File: config.mk
export PLATFORM = ihp-sg13g2
export DESIGN_NAME = bip_control
export DESIGN_NICKNAME = d
export VERILOG_FILES = /design/src/rtl/bip_control.sv
export SDC_FILE = /design/constraint.sdc
export NUM_CORES = 1
export LEC_CHECK = 0
export ABC_CLOCK_PERIOD_IN_PS = 1030
export BUFFER_PORTS_ARGS = -buffer_cell sg13g2_buf_2
export CORE_ASPECT_RATIO = 1.1
export CORE_MARGIN = 20
export CORE_UTILIZATION = 46
export CTS_CLUSTER_DIAMETER = 50
export CTS_CLUSTER_SIZE = 7
export DETAILED_ROUTE_END_ITERATION = 16
export PLACE_DENSITY = 0.73
export SYNTH_ARGS = -nofsm -noshare
export SYNTH_HDL_FRONTEND = slang
export SYNTH_SLANG_ARGS = --single-unit
File: constraint.sdc
create_clock -name clk -period 1.03 [get_ports clk]
set_clock_uncertainty 0.05 [all_clocks]
set_input_delay 0.103 -clock clk [delete_from_list [all_inputs] [get_ports clk]]
set_output_delay 0.103 -clock clk [all_outputs]
set_load 0.03 [all_outputs]
File: src/rtl/bip_control.sv
// bip_control: single-cycle control unit for a minimal basic-instruction
// processor. It holds the program counter and the IDLE/RUN/HALT sequencer,
// and decodes the current program word combinationally into datapath
// controls so that exactly one instruction retires per clock in RUN.
module bip_control #(
    parameter int PC_WIDTH     = 11,
    parameter int OPCODE_WIDTH = 5
) (
    input  logic                clk,
    input  logic                rst_n,
    input  logic                start,
    input  logic [15:0]         instruction,
    output logic [PC_WIDTH-1:0] pc_addr,
    output logic [PC_WIDTH-1:0] operand,
    output logic [1:0]          SelA,
    output logic                SelB,
    output logic                WrAcc,
    output logic                Op,
    output logic                WrRam,
    output logic                RdRam,
    output logic                halted,
    output logic [15:0]         cycle_count
);

    typedef enum logic [1:0] {
        ST_IDLE = 2'd0,
        ST_RUN  = 2'd1,
        ST_HALT = 2'd2
    } state_t;

    localparam logic [OPCODE_WIDTH-1:0] OP_HLT  = OPCODE_WIDTH'(0);
    localparam logic [OPCODE_WIDTH-1:0] OP_STO  = OPCODE_WIDTH'(1);
    localparam logic [OPCODE_WIDTH-1:0] OP_LD   = OPCODE_WIDTH'(2);
    localparam logic [OPCODE_WIDTH-1:0] OP_LDI  = OPCODE_WIDTH'(3);
    localparam logic [OPCODE_WIDTH-1:0] OP_ADD  = OPCODE_WIDTH'(4);
    localparam logic [OPCODE_WIDTH-1:0] OP_ADDI = OPCODE_WIDTH'(5);
    localparam logic [OPCODE_WIDTH-1:0] OP_SUB  = OPCODE_WIDTH'(6);
    localparam logic [OPCODE_WIDTH-1:0] OP_SUBI = OPCODE_WIDTH'(7);

    localparam logic [1:0] SELA_MEM = 2'd0;
    localparam logic [1:0] SELA_IMM = 2'd1;
    localparam logic [1:0] SELA_ADD = 2'd2;

    state_t                state_r;
    state_t                state_nxt_s;
    logic [PC_WIDTH-1:0]   pc_r;
    logic [PC_WIDTH-1:0]   pc_nxt_s;
    logic [15:0]           cnt_r;
    logic [15:0]           cnt_nxt_s;

    logic [OPCODE_WIDTH-1:0] opcode_s;
    logic [1:0]              sel_a_s;
    logic                    sel_b_s;
    logic                    wr_acc_s;
    logic                    op_s;
    logic                    wr_ram_s;
    logic                    rd_ram_s;

    assign opcode_s = instruction[15 -: OPCODE_WIDTH];

    // State, program counter and RUN-cycle counter registers
    always_ff @(posedge clk or negedge rst_n) begin
        if (!rst_n) begin
            state_r <= ST_IDLE;
            pc_r    <= {PC_WIDTH{1'b0}};
            cnt_r   <= 16'd0;
        end else begin
            state_r <= state_nxt_s;
            pc_r    <= pc_nxt_s;
            cnt_r   <= cnt_nxt_s;
        end
    end

    // Next-state sequencing and instruction decode; controls are only live in RUN
    always_comb begin
        state_nxt_s = state_r;
        pc_nxt_s    = pc_r;
        cnt_nxt_s   = cnt_r;
        sel_a_s     = 2'd0;
        sel_b_s     = 1'b0;
        wr_acc_s    = 1'b0;
        op_s        = 1'b0;
        wr_ram_s    = 1'b0;
        rd_ram_s    = 1'b0;
        case (state_r)
            ST_IDLE: begin
                pc_nxt_s = {PC_WIDTH{1'b0}};
                if (start) begin
                    state_nxt_s = ST_RUN;
                end else begin
                    state_nxt_s = ST_IDLE;
                end
            end
            ST_RUN: begin
                // The edge that consumes HLT still counts as a RUN cycle
                if (cnt_r != 16'hFFFF) begin
                    cnt_nxt_s = cnt_r + 16'd1;
                end else begin
                    cnt_nxt_s = cnt_r;
                end
                // Natural wrap of the PC at 2^PC_WIDTH
                pc_nxt_s = pc_r + PC_WIDTH'(1);
                case (opcode_s)
                    OP_HLT: begin
                        pc_nxt_s    = pc_r;
                        state_nxt_s = ST_HALT;
                    end
                    OP_STO: begin
                        wr_ram_s = 1'b1;
                    end
                    OP_LD: begin
                        sel_a_s  = SELA_MEM;
                        wr_acc_s = 1'b1;
                        rd_ram_s = 1'b1;
                    end
                    OP_LDI: begin
                        sel_a_s  = SELA_IMM;
                        wr_acc_s = 1'b1;
                    end
                    OP_ADD: begin
                        sel_a_s  = SELA_ADD;
                        sel_b_s  = 1'b0;
                        wr_acc_s = 1'b1;
                        rd_ram_s = 1'b1;
                    end
                    OP_ADDI: begin
                        sel_a_s  = SELA_ADD;
                        sel_b_s  = 1'b1;
                        wr_acc_s = 1'b1;
                    end
                    OP_SUB: begin
                        sel_a_s  = SELA_ADD;
                        sel_b_s  = 1'b0;
                        op_s     = 1'b1;
                        wr_acc_s = 1'b1;
                        rd_ram_s = 1'b1;
                    end
                    OP_SUBI: begin
                        sel_a_s  = SELA_ADD;
                        sel_b_s  = 1'b1;
                        op_s     = 1'b1;
                        wr_acc_s = 1'b1;
                    end
                    default: begin
                        // Undefined opcodes behave as NOP: no enables, PC advances
                        sel_a_s = 2'd0;
                    end
                endcase
            end
            ST_HALT: begin
                // Terminal until reset: everything frozen
                state_nxt_s = ST_HALT;
            end
            default: begin
                state_nxt_s = ST_IDLE;
                pc_nxt_s    = {PC_WIDTH{1'b0}};
            end
        endcase
    end

    assign pc_addr     = pc_r;
    assign operand     = instruction[PC_WIDTH-1:0];
    assign SelA        = sel_a_s;
    assign SelB        = sel_b_s;
    assign WrAcc       = wr_acc_s;
    assign Op          = op_s;
    assign WrRam       = wr_ram_s;
    assign RdRam       = rd_ram_s;
    assign halted      = (state_r == ST_HALT);
    assign cycle_count = cnt_r;

endmodule

### After elaboration in Yosys (flattened, before gate mapping)

Index checks and enable logic that the tools add are counted.

* flip-flop bits (word level): 29
* bits in latches: 0
* memory bits (writable): 0
* ROM bits: 0
* input port bits: 19
* output and inout port bits: 46
* word-level logic and storage cells: 44
* memories: 0

* add/sub/neg operators: 2
* multipliers: 0
* divide/modulo/power cells: 0
* magnitude comparators: 0
* eq/ne operators: 12
* shift-type cells: 0
* muxes and demuxes: 17
* bitwise gates (word level): 1
* reduce and logical (&&, ||, !) cells: 9

Operator list (number)
* $pmux W11 S2: 1
* $eq A5 B3 Y1 const B: 4
* $add A16 B1 Y16 const B: 1
* $ne A16 B16 Y1 const B: 1
* $add A11 B1 Y11 const B: 1
* $mux W1: 11
* $mux W11: 1
* $eq A5 B2 Y1 const B: 2
* $pmux W2 S3: 1
* $reduce_or A6 Y1: 1
* $eq A5 B1 Y1 const B: 1
* $logic_not A5 Y1: 1
* $mux W2: 2
* $pmux W2 S2: 1
* $reduce_and A2 Y1: 2
* $reduce_or A2 Y1: 2
* $reduce_or A4 Y1: 1
* $reduce_or A3 Y1: 1
* $eq A2 B1 Y1 const B: 1
* $eq A2 B2 Y1 const B: 1
* $logic_not A2 Y1: 1
* $ne A2 B1 Y1 const B: 1
* $ne A2 B2 Y1 const B: 1
* $not A1 Y1: 1

### Depth between registers and ports, before layout

* depth in word-level cells: 4
* gate-level depth with buffers: 5
* depth with buffers taken out: 5

### Worst setup path after synthesis

OpenSTA, ideal clock, no wires.

* kind: reg2out
* from: reg state_r[1]
* to: out RdRam
* data arrival time: 1.119 ns
* required time: 0.877 ns
* path slack: -0.242 ns
* stages on the path, launching flop included: 5
* buffers on the path: 1
* cells stage by stage: dfrbpq_1 nand2b_2 buf_4 nor3_1 nor2b_1

* word-level cells in the longest chain between the ends: 2

RTL lines
* start: declaration: RTL line 44 `state_t state_r;`
* start signal: assignment: RTL line 68 `state_r <= state_nxt_s;`
* $eq A2 B1 Y1: RTL line 85 `case (state_r)`
* $mux W1: RTL line 85
* end: declaration: RTL line 20 `output logic RdRam,`

Every way passes these cells.

### Worst setup path in the final report

Ends and elaborated chain as after synthesis.

==> results.cfg <==
[global_route]
gr-usage-all-layers_pct = 6.66
grt.overflow.total = 0
grt_pass1_wl_mm = 10.6
grt_max_degree = 9
grt_pass1_vias = 1597
antenna_found_initial = 0

[clocking]
cts_hold_buffers = 0
numCtsBuffers = 9
clkSlewWorstSetupHoldPaths_ns = 0.04
clk_latency_ns = 0.23
cts_buffer_depth = 2
clock_sinks = 29
htreeDepth = 3
cts_tree = done
clockRootBuffer = buf_4

[layout]
antenna_cells = 0
finalNetCount = 314
area_delta_synth_final_pct = 39.3
fin_area_mm2 = 0.00421
fillCellCount = 311
drive_above_1_share_pct = 35.9

[power]
p_total_w = 0.00386
pwr-share-seq_pct = 52.5
powerDensity_mw_per_mm2 = 917
leakagePower_nw = 145
ir_drop_v = 0.00537
p_sw_w = 0.00112
p_int_w = 0.00274
swShare_pct = 29.0
p_clk_share_pct = 16.5
pwr-share-comb_pct = 31.0

[worst_setup_path]
endpoint_kind = primary output
crit_fanout = 3
arrival_ns = 1.00
worstSetupPathType = reg2out
start_kind = flip-flop
critPathRequiredTime_ns = 0.88

[sta]
maxSlewHeadroom_pct = 89.9
fmax_mhz = 867
setup_tns_ns = -1.13
tightestPinTransition_ns = 0.252
setup_viol = 23
whs_ns = 0.0246
drv_fanout = 0
slew_viol_final = 0
fin_crit_sh_pct = 112
rsz0062_at_grt = true
finalCriticalPeriod_ns = 1.15
setup_ws_ns = -0.124
finalHoldViolCount = 0

[die]
core-area_mm2 = 0.00610
rows = 21
nWellTaps = 0
dieArea_mm2 = 0.0147
die_w_um = 117
dieHeight_um = 125
initial_core_util_pct = 49.6
ios = 65

[route]
vias_per_cell = 5.76
metal2Wirelength_mm = 3.92
wl_per_cell_um = 23.8
drt_first_pass_iters = 4
num_vias = 1715
drt-total-wl_mm = 7.11
route.metal3.wl_mm = 2.94
ant_nets = 0
wl_metal4_um = 252
drc_errors = 0
drt_iter0_drc = 61

[placed_design]
portBuffers = 42
dpl.hpwl_mm = 5.32
gp_congestion = 0.543
post_dp_cell_area_mm2 = 0.00368

[synthesis]
ys.warnings.count = 1
ys_ff_latch = 29
syn_nets = 210
netlist_instances = 191
synth.distinct_cells = 29
syn-cell-area_mm2 = 0.00302
synth_ff_type = dfrbpq_1
ys_seq_area_share_pct = 47.0
syn_avg_cell_area_um2 = 15.8

[hold_path]
min_path_type = in2reg

[run]
maxCapViolations = 0

[status]
violations = negative setup slack
status = finished, violations left
[cells in the final DEF, fill, tap and decap left out, drive strengths merged]
cell    netlist  routed
xnor2         8       8
or3           2       2
dfrbpq       29      29
nor2         10      10
nand2        20      20
o21ai        15      15
and4          3       3
nand3        15      15
or4           3       3
or2           2       2
nand2b        6       6
buf          14     118
inv           8      11
xor2          1       1
and3          3       3
nand4         9       9
a21oi         8       8
nor2b         3       3
mux2          5       5
nor4          3       3
a21o          4       4
a221oi        2       2
and2          9       9
nor3          9       9
[cells in the mapped netlist (all sizes together) (4+ instances only)]
cell type / n / area, µm²
a21o: 4 / 50.8
a21oi: 8 / 72.6
and2: 9 / 81.6
buf: 14 / 109
dfrbpq: 29 / 1420
inv: 8 / 43.5
mux2: 5 / 90.7
nand2: 20 / 145
nand2b: 6 / 59.9
nand3: 15 / 136
nand4: 9 / 98.0
nor2: 10 / 76.2
nor3: 9 / 103
o21ai: 15 / 136
xnor2: 8 / 116
[area by class of cell]
cell class / instances / area [µm²] / share of cell area, %
clock inverters: 3 / 16.3 / 0.388
clock buffers: 11 / 145 / 3.45
multi-input cells: 140 / 1520 / 36.1
flip-flops and latches: 29 / 1460 / 34.6
repair buffers: 107 / 1020 / 24.3
inverters: 8 / 49.0 / 1.16
[what timing repair did]
item,in CTS,in global routing
setup buffers,12,12
pin swaps,11,18
endpoints found under the setup margin,15,33
resized for setup,20,17
[power groups by stage]
stage                     logic (W)  clock network (W)  registers, W
final                       0.00120           0.000636       0.00203
after global routing        0.00131           0.000701       0.00204
after CTS                   0.00116           0.000654       0.00202
after detailed placement    0.00112                  0       0.00204
after global placement      0.00111                  0       0.00203
after floorplan            0.000433                  0       0.00232
[state kept, by name, summed over array words and instances, names as in the netlist]
register,count
cycle_count,16
pc_addr,11
state_r,2
[path summary, 6_finish.rpt]
| path | cells after the start | slack, ns | from | end |
|---|---|---|---|---|
| max in group asynchronous | 2 | 0.61 | rst_n | cycle_count[11] |
| min reg2reg | 2 | 0.26 | cycle_count[1] | cycle_count[1] |
| max reg2reg | 6 | -0.07 | state_r[1] | cycle_count[11] |
| max | 5 | -0.12 | state_r[1] | RdRam |
| min | 3 | 0.02 | start | state_r[0] |
| min in group asynchronous | 1 | 0.05 | rst_n | cycle_count[12] |
[routing by layer]
layer / global-route usage [%] / vias to the layer above / part of all wire, %
Metal4: 0.0323 / 0 / 3.5
Metal2: 16.9 / 767 / 55
Metal3: 10.5 / 46 / 41
Metal5: 0 / - / 0
Metal1: - / 902 / -
[through the flow]
step,util [%],worst slack (ns),cells
2_1_floorplan,-,-0.0670,191
3_3_place_gp,60.3,0.00958,262
3_5_place_dp,60.3,-0.0244,262
4_1_cts,66.0,-0.0859,288
5_1_grt,69.1,-0.190,298
6_report,69.1,-0.124,298
[critical path, stage by stage (launching register included)]
cell and delay [ns]:
dfrbpq_1 0.19, nand2b_2 0.14, buf_8 0.10, nor3_2 0.11, nor2b_2 0.15, buf_8 0.09
[cells by family after synthesis]
logic type	count (synthesis)	synth area share, %
DFF	29	47.0
muxes	5	3.00
AOI/OAI and AO/OA	29	9.54
and+or+nand+nor	97	31.1
xor gates and xnor gates	9	4.32
buffers and inverters	22	5.04
Note: power is estimated with default switching activity, not from simulation.
